--- src/rtl/color_pick_decoder.sv ---
// rtl/color_pick_decoder.sv - recovers coarse x/y cursor coordinates from the coordinate-encoded pixel colour
// A pick latches the cursor and waits for STABLE frames that agree before reporting.
module color_pick_decoder #(
   parameter int PIXLW    = 12,
   parameter int STABLE   = 3,
   parameter int MAX_MISS = 2,
   parameter int INT_BITS = 10
) (
   input  logic                clk,
   input  logic                rst,
   input  logic                frame_start,
   input  logic                pix_valid,
   input  logic [INT_BITS-1:0] x,
   input  logic [INT_BITS-1:0] y,
   input  logic [PIXLW-1:0]    pix_color,
   input  logic [INT_BITS-1:0] sx,
   input  logic [INT_BITS-1:0] sy,
   input  logic                pick_req,
   output logic                pick_busy,
   output logic                pick_valid,
   input  logic                pick_ready,
   output logic [INT_BITS-1:0] pick_x,
   output logic [INT_BITS-1:0] pick_y,
   output logic                pick_err
);

   localparam int MW = (STABLE > 1) ? $clog2(STABLE + 1) : 1;
   localparam int NW = (MAX_MISS > 1) ? $clog2(MAX_MISS + 1) : 1;
   localparam logic [MW-1:0] STABLE_C = MW'(STABLE);
   localparam logic [NW-1:0] MISS_C   = NW'(MAX_MISS);

   typedef enum logic [2:0] {
      S_IDLE,
      S_ARM,
      S_SAMPLE,
      S_CHECK,
      S_DONE
   } state_t;

   state_t                r_state;
   state_t                w_next;
   logic [INT_BITS-1:0]   r_lsx;
   logic [INT_BITS-1:0]   r_lsy;
   logic [PIXLW-1:0]      r_sample;
   logic [PIXLW-1:0]      r_prev;
   logic [MW-1:0]         r_match;
   logic [NW-1:0]         r_miss;
   logic [INT_BITS-1:0]   r_pick_x;
   logic [INT_BITS-1:0]   r_pick_y;
   logic                  r_pick_err;

   logic                  w_hit;
   logic [MW-1:0]         w_match_inc;
   logic [NW-1:0]         w_miss_inc;

   always_comb begin
      w_hit = pix_valid && (x == r_lsx) && (y == r_lsy);

      // First sample of a pick always counts; a disagreeing sample restarts the run at 1.
      if ((r_match == '0) || (r_sample == r_prev)) begin
         w_match_inc = (r_match == STABLE_C) ? r_match : r_match + MW'(1);
      end else begin
         w_match_inc = MW'(1);
      end
      w_miss_inc = (r_miss == MISS_C) ? r_miss : r_miss + NW'(1);

      w_next = r_state;
      case (r_state)
         S_IDLE:   if (pick_req) w_next = S_ARM;
         S_ARM:    if (frame_start) w_next = w_hit ? S_CHECK : S_SAMPLE;
         S_SAMPLE: begin
            if (w_hit) begin
               w_next = S_CHECK;
            end else if (frame_start && (w_miss_inc == MISS_C)) begin
               w_next = S_DONE;
            end
         end
         S_CHECK:  w_next = (w_match_inc == STABLE_C) ? S_DONE : S_ARM;
         S_DONE:   if (pick_ready) w_next = S_IDLE;
         default:  w_next = S_IDLE;
      endcase
   end

   always_ff @(posedge clk) begin
      if (rst) begin
         r_state    <= S_IDLE;
         r_lsx      <= '0;
         r_lsy      <= '0;
         r_sample   <= '0;
         r_prev     <= '0;
         r_match    <= '0;
         r_miss     <= '0;
         r_pick_x   <= '0;
         r_pick_y   <= '0;
         r_pick_err <= 1'b0;
      end else begin
         r_state <= w_next;
         case (r_state)
            S_IDLE: begin
               if (pick_req) begin
                  r_lsx   <= sx;
                  r_lsy   <= sy;
                  r_match <= '0;
                  r_miss  <= '0;
               end
            end
            S_ARM: begin
               if (frame_start && w_hit) r_sample <= pix_color;
            end
            S_SAMPLE: begin
               if (w_hit) begin
                  r_sample <= pix_color;
               end else if (frame_start) begin
                  r_miss <= w_miss_inc;
                  if (w_miss_inc == MISS_C) begin
                     r_pick_x   <= '0;
                     r_pick_y   <= '0;
                     r_pick_err <= 1'b1;
                  end
               end
            end
            S_CHECK: begin
               r_match <= w_match_inc;
               r_prev  <= r_sample;
               r_miss  <= '0;
               if (w_match_inc == STABLE_C) begin
                  r_pick_x   <= INT_BITS'({r_sample[5:0], 1'b0});
                  r_pick_y   <= INT_BITS'({r_sample[11:6], 1'b0});
                  r_pick_err <= 1'b0;
               end
            end
            default: ;
         endcase
      end
   end

   assign pick_busy  = (r_state != S_IDLE);
   assign pick_valid = (r_state == S_DONE);
   assign pick_x     = r_pick_x;
   assign pick_y     = r_pick_y;
   assign pick_err   = r_pick_err;

endmodule

--- config.mk ---
export PLATFORM = asap7
export DESIGN_NAME = color_pick_decoder
export DESIGN_NICKNAME = d
export VERILOG_FILES = /design/src/rtl/color_pick_decoder.sv
export SDC_FILE = /design/constraint.sdc
export NUM_CORES = 1
export LEC_CHECK = 0
export CAP_MARGIN = 20
export CORE_ASPECT_RATIO = 0.7
export CORE_UTILIZATION = 60
export CORNER = BC
export DETAILED_ROUTE_END_ITERATION = 8
export DONT_BUFFER_PORTS = 1
export GPL_ROUTABILITY_DRIVEN = 0
export PLACE_DENSITY = 0.78
export REMOVE_ABC_BUFFERS = 1
export SETUP_SLACK_MARGIN = 50.0
export SLEW_MARGIN = 40
export SYNTH_ARGS = -nofsm -noshare
export SYNTH_HDL_FRONTEND = slang
export SYNTH_SLANG_ARGS = --single-unit
export TNS_END_PERCENT = 50
--- constraint.sdc ---
# times in ps, capacitances in fF
create_clock -name clk -period 310 [get_ports clk]
set_input_delay 46.5 -clock clk [delete_from_list [all_inputs] [get_ports clk]]
set_output_delay 46.5 -clock clk [all_outputs]
set_load 2 [all_outputs]
==> flow_summary.yaml, run 1 <==
cts:
  cts_setup_buffers: 0
  cts_sinks: 64
  clk_pin_slew_ps: 18
  cts_tree: "done"
  clockBufferDepth: 2
  cts_root_buf: "BUFx4"
  clk_latency_ps: 47
  h-tree-depth: 3
  numCtsBuffers: 9
logic_synthesis:
  synth_warnings: 1
  netlist-cell-type-count: 34
  synthCells: 421
  ys_seq_area_share_pct: 33.34
  ys_ff_latch: 64
  synth_area_per_cell_um2: 0.1330
  syn-cell-area_um2: 55.97
floorplan:
  initial_core_util_pct: 62.15
  io_pins: 81
  rows: 29
  die_w_um: 13.54
  core_um2: 90.06
  die_h_um: 10.08
  die_area_um2: 136.5
global_route:
  grtUsageTotal_pct: 9.500
  grt_pass1_vias: 3365
  gr-total-overflow: 0
  grt_pass1_wl_um: 1617
  grt_max_degree: 45
detailed_routing:
  drtAntennaViolNets: 0
  first_iter_violations: 65
  post_drt_wl_per_cell_um: 2.210
  vias: 3693
  drt_first_pass_iters: 4
  drt-total-wl_um: 1043
  vias_per_cell: 7.824
  remaining_drc_errors: 0
setup_path:
  cpPeakStageDelay_ps: 52
  cpMaxStageDelayCell: "DFFHQNx1"
  path_class: "reg2reg"
  crit_path_max_fanout: 25
  critPathLaunchType: "flop"
  regToRegSetupSlack_ps: 54
  timing.rr.start: "r_sample[8]$_SDFFE_PP0P_"
  cp.arrival_ps: 297
  required_ps: 351
  worst-path-buf-inv: 1
  rr_endpoint: "pick_y[3]$_SDFFE_PP0P_"
  cp_cell_sequence: "XOR2x2 -> OR4x1 -> OR3x1 -> OR3x1 -> BUFx4f -> NAND3x1 -> AND4x2"
  cp_top_family: "simple AND/OR/NAND/NOR gates"
  worstSetupEndpointType: "flop"
  reg2regPathDepth: 7
  cp_common_cell: "OR3x1"
power:
  power_w: 0.001201
  vdd_drop_max_mv: 4.883
  power_leakage_nw: 39.42
  p_per_area_mw_per_mm2: 20800
finish:
  fillers: 471
  drive_above_1_share_pct: 40.34
  multi_input_area_um2: 31.65
  fin_nets: 467
  regArea_um2: 18.81
  n_antenna_cell: 0
  syn_to_final_growth_pct: 3.125
sta:
  period_minus_slack_ps: 256.3
  setup_viol: 0
  finalCritPeriodShare_pct: 82.67
  clock_skew_ps: 2.850
  tightest_slew_ps: 108.2
  fmax_mhz: 3902
  setup_ws_ps: 53.73
  rsz0062_at_grt: "yes"
  final-max-slew-violation-count: 0
  tns_ps: 0
  hold_viol_final: 0
  relSlewSlack_pct: 66.19
min_path:
  hold_end: "r_state[0]$_SDFFE_PP0P_"
  hold_start: "rst"
  worstHoldPathCells: 2
  hp-class: "in2reg"
placed_design:
  dp_slack_ps: 48.39
  port_buffers: 0
  dp_hpwl_um: 753
flow_run:
  drv_cap: 0
outcome:
  outcome: "finished clean"
==> where the power goes <==
group	internal [W]	leakage (nW)	switching, W	total, W
sequential	0.000404	10.9	0.0000638	0.000468
combinational	0.000222	26.4	0.000197	0.000418
clock	0.000184	2.07	0.000130	0.000314
total	0.000810	39.4	0.000390	0.00120
==> worst reg2reg max path: cells and delay by family (launching register included) <==
family        cells  stage delay [ps]
simple gates      5              143
flops             1               52
xor+xnor          1               29
buf+inv           1               26
==> cell families after synthesis <==
| family | Yosys count | synth area share [%] |
|---|---|---|
| and+or+nand+nor | 144 | 27.06 |
| AOI/OAI and AO/OA | 107 | 21.44 |
| buffers and inverters | 77 | 10.05 |
| DFF | 64 | 33.34 |
| xor gates and xnor gates | 28 | 8.023 |
| other | 1 | 0.07815 |
==> synthesized netlist by cell type (all sizes together) <==
library cell | number | area share (%)
OR3 | 6 | 0.94
AO32 | 1 | 0.21
AND4 | 21 | 4.1
NOR2 | 4 | 0.63
AND3 | 10 | 1.6
AOI22 | 1 | 0.26
AO21 | 8 | 1.3
NAND2 | 57 | 8.9
AND5 | 4 | 0.83
OA211 | 48 | 10
OA22 | 1 | 0.26
AND2 | 3 | 0.47
INV | 36 | 2.9
AOI21 | 6 | 1.3
OR4 | 4 | 0.73
XOR2 | 28 | 8.0
TIELO | 1 | 0.078
DFFHQN | 64 | 33
OA31 | 1 | 0.39
OAI21 | 13 | 2.7
BUF | 41 | 7.1
OR5 | 1 | 0.21
NAND3 | 26 | 7.4
OR2 | 8 | 1.3
OA21 | 28 | 5.1
==> flip-flops by register name (all words and copies together) (netlist names) <==
signal,count
pick_x,6
r_lsy,10
r_miss,2
r_lsx,10
r_prev,12
r_state,3
pick_err,1
r_sample,12
pick_y,6
r_match,2
==> per-layer routing <==
metal	track usage (%)	part of all wire (%)	routed length (um)	vias to the layer above
M7	0	0	0	-
M6	0	0	0	0
M5	4.214	6.5	68	0
M4	5.161	12	120	60
M3	15.50	41	424	233
M2	22.33	41	430	1977
M1	-	-	-	1423
==> cell type report <==
cell class              count  share of cell area (%)
well taps                  58                   2.930
clock buffers              12                   3.511
inverters                  36                   2.854
clock inverters             4                  0.5810
multi-input cells         279                   54.84
flip-flops and latches     64                   32.58
repair buffers             11                   2.096
tie cells                   8                  0.6062
==> through the flow <==
stage | util [%] | area (um^2) | cells | hold WS [ps]
after floorplan | - | 52.30 | 387 | 35.35
after global placement | 61.18 | 55.10 | 455 | 36.28
after detailed placement | 61.18 | 55.10 | 455 | 37.23
after CTS | 63.90 | 57.55 | 472 | 2.904
after global routing | 64.09 | 57.72 | 472 | 0.9939
final | 64.09 | 57.72 | 472 | 3.999
==> worst max path at each step <==
stage | startpoint | to | cells past startpoint
after CTS | r_sample[3]$_SDFFE_PP0P_ | pick_x[6]$_SDFFE_PP0P_ | 7
after floorplan | r_state[2]$_SDFFE_PP0P_ | pick_x[1]$_SDFFE_PP0P_ | 5
after detailed placement | r_sample[3]$_SDFFE_PP0P_ | pick_y[1]$_SDFFE_PP0P_ | 7
after global placement | r_sample[3]$_SDFFE_PP0P_ | pick_y[4]$_SDFFE_PP0P_ | 7
after global routing | r_sample[7]$_SDFFE_PP0P_ | pick_x[1]$_SDFFE_PP0P_ | 7
final | r_sample[8]$_SDFFE_PP0P_ | pick_y[3]$_SDFFE_PP0P_ | 7
==> layout by cell type, fill, tap and decap left out <==
cell type	instances
OA31x2	1
BUFx2	1
OR3x1	6
BUFx24	2
NAND2x1	57
AOI22x1	1
XOR2x2	28
OR5x2	1
AND2x2	3
TIELOx1	8
OA21x2	28
AO21x1	8
OA22x2	1
INVx4	1
INVx6	1
BUFx3	5
AND4x1	12
BUFx6f	4
OR4x1	4
AND3x1	9
BUFx4f	1
DFFHQNx1	54
OR2x2	8
NAND3x1	26
AND5x1	4
AO32x1	1
BUFx4	9
OA211x2	48
AND3x2	1
INVx1	34
OAI21x1	13
INVx3	4
AND4x2	9
BUFx12	1
DFFHQNx2	10
AOI21x1	6
NOR2x1	4
==> repair_timing <==
item	CTS	global route
resized for setup	1	12
hold endpoints to repair	2	0
hold buffers	1	0
endpoints found under the setup margin	2	12
cloned	0	0
Power figures use the tool's default switching activity.
==> run 2, diff against run 1 <==
==> constraint.sdc (replaced) <==
# times in ps, capacitances in fF
create_clock -name clk -period 260 [get_ports clk]
set_input_delay 39 -clock clk [delete_from_list [all_inputs] [get_ports clk]]
set_output_delay 39 -clock clk [all_outputs]
set_load 2 [all_outputs]
==> flow_summary.yaml, run 2 (synthesized netlist as in run 1, its figures left out) <==
detailed_routing:
  remaining_drc_errors: 0
  drt-total-wl_um: 1091
  drt_first_pass_iters: 4
  drtAntennaViolNets: 0
  first_iter_violations: 114
  vias_per_cell: 7.365
  post_drt_wl_per_cell_um: 2.055
  vias: 3911
finish:
  n_antenna_cell: 0
  syn_to_final_growth_pct: 10.84
  fin_nets: 526
  final_cell_mix: "DFFHQNx1, NAND2x1, OA211x2, BUFx2, INVx1"
  fillers: 476
  reg_top3: "r_prev (12), r_sample (12)"
  drive_above_1_share_pct: 46.30
  final_core_util_pct: 68.88
  final_common_cell: "DFFHQNx1"
cts:
  cts_root_buf: "BUFx4"
  h-tree-depth: 3
  numCtsBuffers: 9
  cts_sinks: 64
  clk_latency_ps: 46
  clk_pin_slew_ps: 17
  clockBufferDepth: 2
  cts_tree: "done"
setup_path:
  crit_path_max_fanout: 7
  required_ps: 298
  path_class: "reg2reg"
  worstSetupEndpointType: "flop"
  critPathLaunchType: "flop"
  cp.arrival_ps: 260
sta:
  relSlewSlack_pct: 76.23
  hold_viol_final: 0
  clock_skew_ps: 3.209
  final-max-slew-violation-count: 0
  setup_viol: 0
  tightest_slew_ps: 76.08
  finalCritPeriodShare_pct: 85.15
  period_minus_slack_ps: 221.4
  fmax_mhz: 4517
  hold_slack_ps: 2.558
  rsz0062_at_grt: "yes"
power:
  vdd_drop_max_mv: 6.101
  p_per_area_mw_per_mm2: 21810
  switchingPower_w: 0.0004545
  seqPwrFrac_pct: 40.7
  comb_power_share_pct: 40.2
  swShare_pct: 33.58
  p_int_w: 0.0008988
  clkPwrFrac_pct: 19.1
  power_w: 0.001353
  power_leakage_nw: 44.22
outcome:
  outcome: "finished clean"
flow_run:
  drv_cap: 0
floorplan:
  io_pins: 81
  initial_core_util_pct: 62.15
  core_um2: 90.06
  die_h_um: 10.08
  die_area_um2: 136.5
  rows: 29
  die_w_um: 13.54
global_route:
  grt_max_degree: 45
  grtUsageTotal_pct: 9.900
  grt_pass1_vias: 3653
  gr-total-overflow: 0
  grt_pass1_wl_um: 1710
placed_design:
  port_buffers: 0
  dp_hpwl_um: 761.6
min_path:
  hp-class: "in2reg"
## run 2: cell count changes in the layout (fill, tap and decap cells not counted), moves of 2 or more
cell and delta:
BUFx2 +35, BUFx24 -2, BUFx3 +23, BUFx4f +2, BUFx6f +2, DFFHQNx1 +9, DFFHQNx2 -9
## run 2: cell type report
class / count / area, um^2 / area share (%)
inverters: 36 / 1.648 / 2.656
multi-input cells: 279 / 31.94 / 51.49
flip-flops and latches: 64 / 18.68 / 30.11
repair buffers: 70 / 6.167 / 9.941
clock inverters: 2 / 0.1458 / 0.2350
tie cells: 8 / 0.3499 / 0.5640
well taps: 58 / 1.691 / 2.726
clock buffers: 14 / 1.414 / 2.280
## run 2: worst max-delay path, stage by stage, from the launching register on
cell,delay (ps)
DFFHQNx1,43
XOR2x2,22
OR4x1,30
OR5x1,42
BUFx6f,21
NAND3x1,11
OA21x2,18
AND4x2,25
## run 2: path summary, 6_finish.rpt
check	startpoint	end	slack [ps]	cells after the start
worst max-delay path	r_prev[5]$_SDFFE_PP0P_	pick_y[1]$_SDFFE_PP0P_	39	7
worst max register to register	r_prev[5]$_SDFFE_PP0P_	pick_y[1]$_SDFFE_PP0P_	39	7
worst min-delay path	rst	r_miss[0]$_SDFFE_PP0P_	3	2
worst min register to register	pick_err$_SDFFE_PP0P_	pick_err$_SDFFE_PP0P_	37	1
## run 2: routing by layer
metal  vias up  wire length [um]  global-route usage, %
M7           -                 0                      0
M3         226               454                  16.48
M2        2084               455                  23.86
M4          60               117                  4.364
M5           0                64                  4.341
M6           0                 0                      0
M1        1541                 -                      -
## run 2: power groups by stage
stage | Sequential (W) | Clock [W] | Combinational [W]
global placement | 0.000565 | 0 | 0.000498
CTS | 0.000549 | 0.000261 | 0.000533
global route | 0.000554 | 0.000271 | 0.000565
detailed placement | 0.000566 | 0 | 0.000503
floorplan | 0.000565 | 0 | 0.000464
finish | 0.000550 | 0.000259 | 0.000544
## run 2: timing repair
item                       4_1_cts  5_1_grt
resized for setup               13        3
setup buffers                    6        2
pin swaps                       16       11
gates cloned                     3        0
hold buffers                    22       12
setup endpoints to repair       15       26
hold endpoints to repair        23       12
## run 2: through the flow
stage	TNS [ps]	cells	cell area (um^2)	worst slack, ps
after global routing	0	531	62.04	35.26
after floorplan	-1168	387	52.30	-86.37
after global placement	0	470	56.35	21.41
after CTS	0	517	60.74	40.54
final	0	531	62.04	38.61
after detailed placement	0	470	56.35	17.53
==> run 3, diff against run 2 <==
--- a/config.mk
+++ b/config.mk
@@ -7,12 +7,12 @@
 export LEC_CHECK = 0
 export CAP_MARGIN = 20
 export CORE_ASPECT_RATIO = 0.7
-export CORE_UTILIZATION = 60
+export CORE_UTILIZATION = 50
 export CORNER = BC
 export DETAILED_ROUTE_END_ITERATION = 8
 export DONT_BUFFER_PORTS = 1
 export GPL_ROUTABILITY_DRIVEN = 0
-export PLACE_DENSITY = 0.78
+export PLACE_DENSITY = 0.68
 export REMOVE_ABC_BUFFERS = 1
 export SETUP_SLACK_MARGIN = 50.0
 export SLEW_MARGIN = 40
==> flow_summary.yaml, run 3 (synthesized netlist as in run 1, its figures left out) <==
outcome:
  outcome: "finished clean"
finish:
  n_antenna_cell: 0
  final_common_cell: "DFFHQNx1"
  drive_above_1_share_pct: 45.96
  syn_to_final_growth_pct: 10.44
  fin_nets: 523
  final_cell_mix: "DFFHQNx1, NAND2x1, OA211x2, BUFx2, INVx1"
  final_cell_area_um2: 61.82
  reg_top3: "r_prev (12), r_sample (12)"
global_route:
  globalRoutem3Util_pct: 15.12
  grt_use_m4_pct: 3.864
  use_m2_pct: 20.94
  grt_pass1_vias: 3746
  grt_pass1_wl_um: 1806
  gr-total-overflow: 0
  grtUsageTotal_pct: 8.830
  top_usage_layer: "M2"
  grt_max_degree: 42
power:
  clkPwrFrac_pct: 19.4
  switchingPower_w: 0.0004571
  power_leakage_nw: 43.76
  swShare_pct: 33.72
  vdd_drop_max_mv: 5.166
  seqPwrFrac_pct: 40.3
  comb_power_share_pct: 40.3
  p_per_area_mw_per_mm2: 21930
  p_int_w: 0.0008987
setup_path:
  worstSetupEndpointType: "flop"
  path_class: "reg2reg"
  required_ps: 298
  crit_path_max_fanout: 7
  cpPeakStageDelay_ps: 43
  cp_cell_sequence: "XOR2x2 -> OR4x1 -> OR5x1 -> BUFx6f -> NAND3x1 -> OA21x2 -> AND4x2"
  cp_top_family: "simple AND/OR/NAND/NOR gates"
  critPathLaunchType: "flop"
  cp.arrival_ps: 261
  worst-path-buf-inv: 1
  cpMaxStageDelayCell: "DFFHQNx1"
placed_design:
  port_buffers: 0
  dp_hpwl_um: 779.2
  placed_area_um2: 56.59
cts:
  clk_pin_slew_ps: 17
  clockBufferDepth: 2
  h-tree-depth: 3
  numCtsBuffers: 9
  cts_tree: "done"
  cts_sinks: 64
  cts_root_buf: "BUFx4"
  clk_latency_ps: 46
sta:
  setup_viol: 0
  final-max-slew-violation-count: 0
  hold_slack_ps: 2.000
  rsz0062_at_grt: "yes"
  fmax_mhz: 4480
  finalCritPeriodShare_pct: 85.86
  clock_skew_ps: 2.937
  relSlewSlack_pct: 69.49
  tightest_slew_ps: 97.65
  period_minus_slack_ps: 223.2
  hold_viol_final: 0
floorplan:
  core_um2: 108.7
  die_h_um: 10.85
  rows: 32
  die_area_um2: 158.9
  die_w_um: 14.65
  initial_core_util_pct: 51.49
  io_pins: 81
detailed_routing:
  dr_wl_m3_um: 478
  vias_per_cell: 7.404
  wl_m4_um: 119
  first_iter_violations: 84
  drtAntennaViolNets: 0
  wl_m2_um: 464
  post_drt_wl_per_cell_um: 2.112
  drt_first_pass_iters: 3
  drt-total-wl_um: 1128
  remaining_drc_errors: 0
  vias: 3954
min_path:
  hp-class: "in2reg"
flow_run:
  drv_cap: 0
==> run 3: what timing repair did <==
action	in CTS	in global routing
pin swaps	13	4
endpoints found under the setup margin	16	28
endpoints found under the hold margin	31	6
gates resized for setup	11	6
hold buffers	29	5
setup buffers	4	1
gates cloned	3	0
==> run 3: per-layer routing <==
layer,share of wire [%],vias up
M1,-,1535
M3,42,242
M4,11,62
M6,0,0
M7,0,-
M5,5.8,0
M2,41,2115
==> run 3: through the flow <==
step	utilization, %	total power (W)	worst slack, ps	instances	setup TNS [ps]
finish	56.87	0.001356	36.77	534	0
floorplan	-	0.001029	-86.37	387	-1168
global placement	52.05	0.001068	17.36	476	0
detailed placement	52.05	0.001073	15.02	476	0
global route	56.87	0.001395	32.66	534	0
CTS	56.32	0.001350	39.42	528	0
==> run 3: path summary, 6_finish.rpt <==
check                                            start                 endpoint  slack, ps  cells past startpoint
worst min register to register   pick_err$_SDFFE_PP0P_    pick_err$_SDFFE_PP0P_         37                      1
worst min-delay path                               rst  r_state[1]$_SDFFE_PP0P_          2                      3
worst max-delay path            r_prev[7]$_SDFFE_PP0P_   pick_y[5]$_SDFFE_PP0P_         37                      7
worst max register to register  r_prev[7]$_SDFFE_PP0P_   pick_y[5]$_SDFFE_PP0P_         37                      7
==> run 3: final cells by class <==
cell class / count / area [um^2]
tie: 8 / 0.3499
fill: 557 / 46.89
clock buffer: 14 / 1.414
inverter: 36 / 1.648
clock inverter: 2 / 0.1458
multi-input combinational: 279 / 31.78
tap: 64 / 1.866
timing repair buffer: 67 / 5.934
sequential: 64 / 18.68
==> run 3: power groups by stage <==
stage	clock network, W	logic, W	registers, W
after floorplan	0	0.000464	0.000565
after global placement	0	0.000508	0.000560
after detailed placement	0	0.000511	0.000562
after CTS	0.000264	0.000539	0.000547
after global routing	0.000275	0.000570	0.000550
final	0.000262	0.000547	0.000546
==> run 3: worst reg2reg max path: stages (launching register included) <==
cell,delay (ps)
DFFHQNx1,43
XOR2x2,22
OR4x1,30
OR5x1,42
BUFx6f,21
NAND3x1,15
OA21x2,18
AND4x2,25
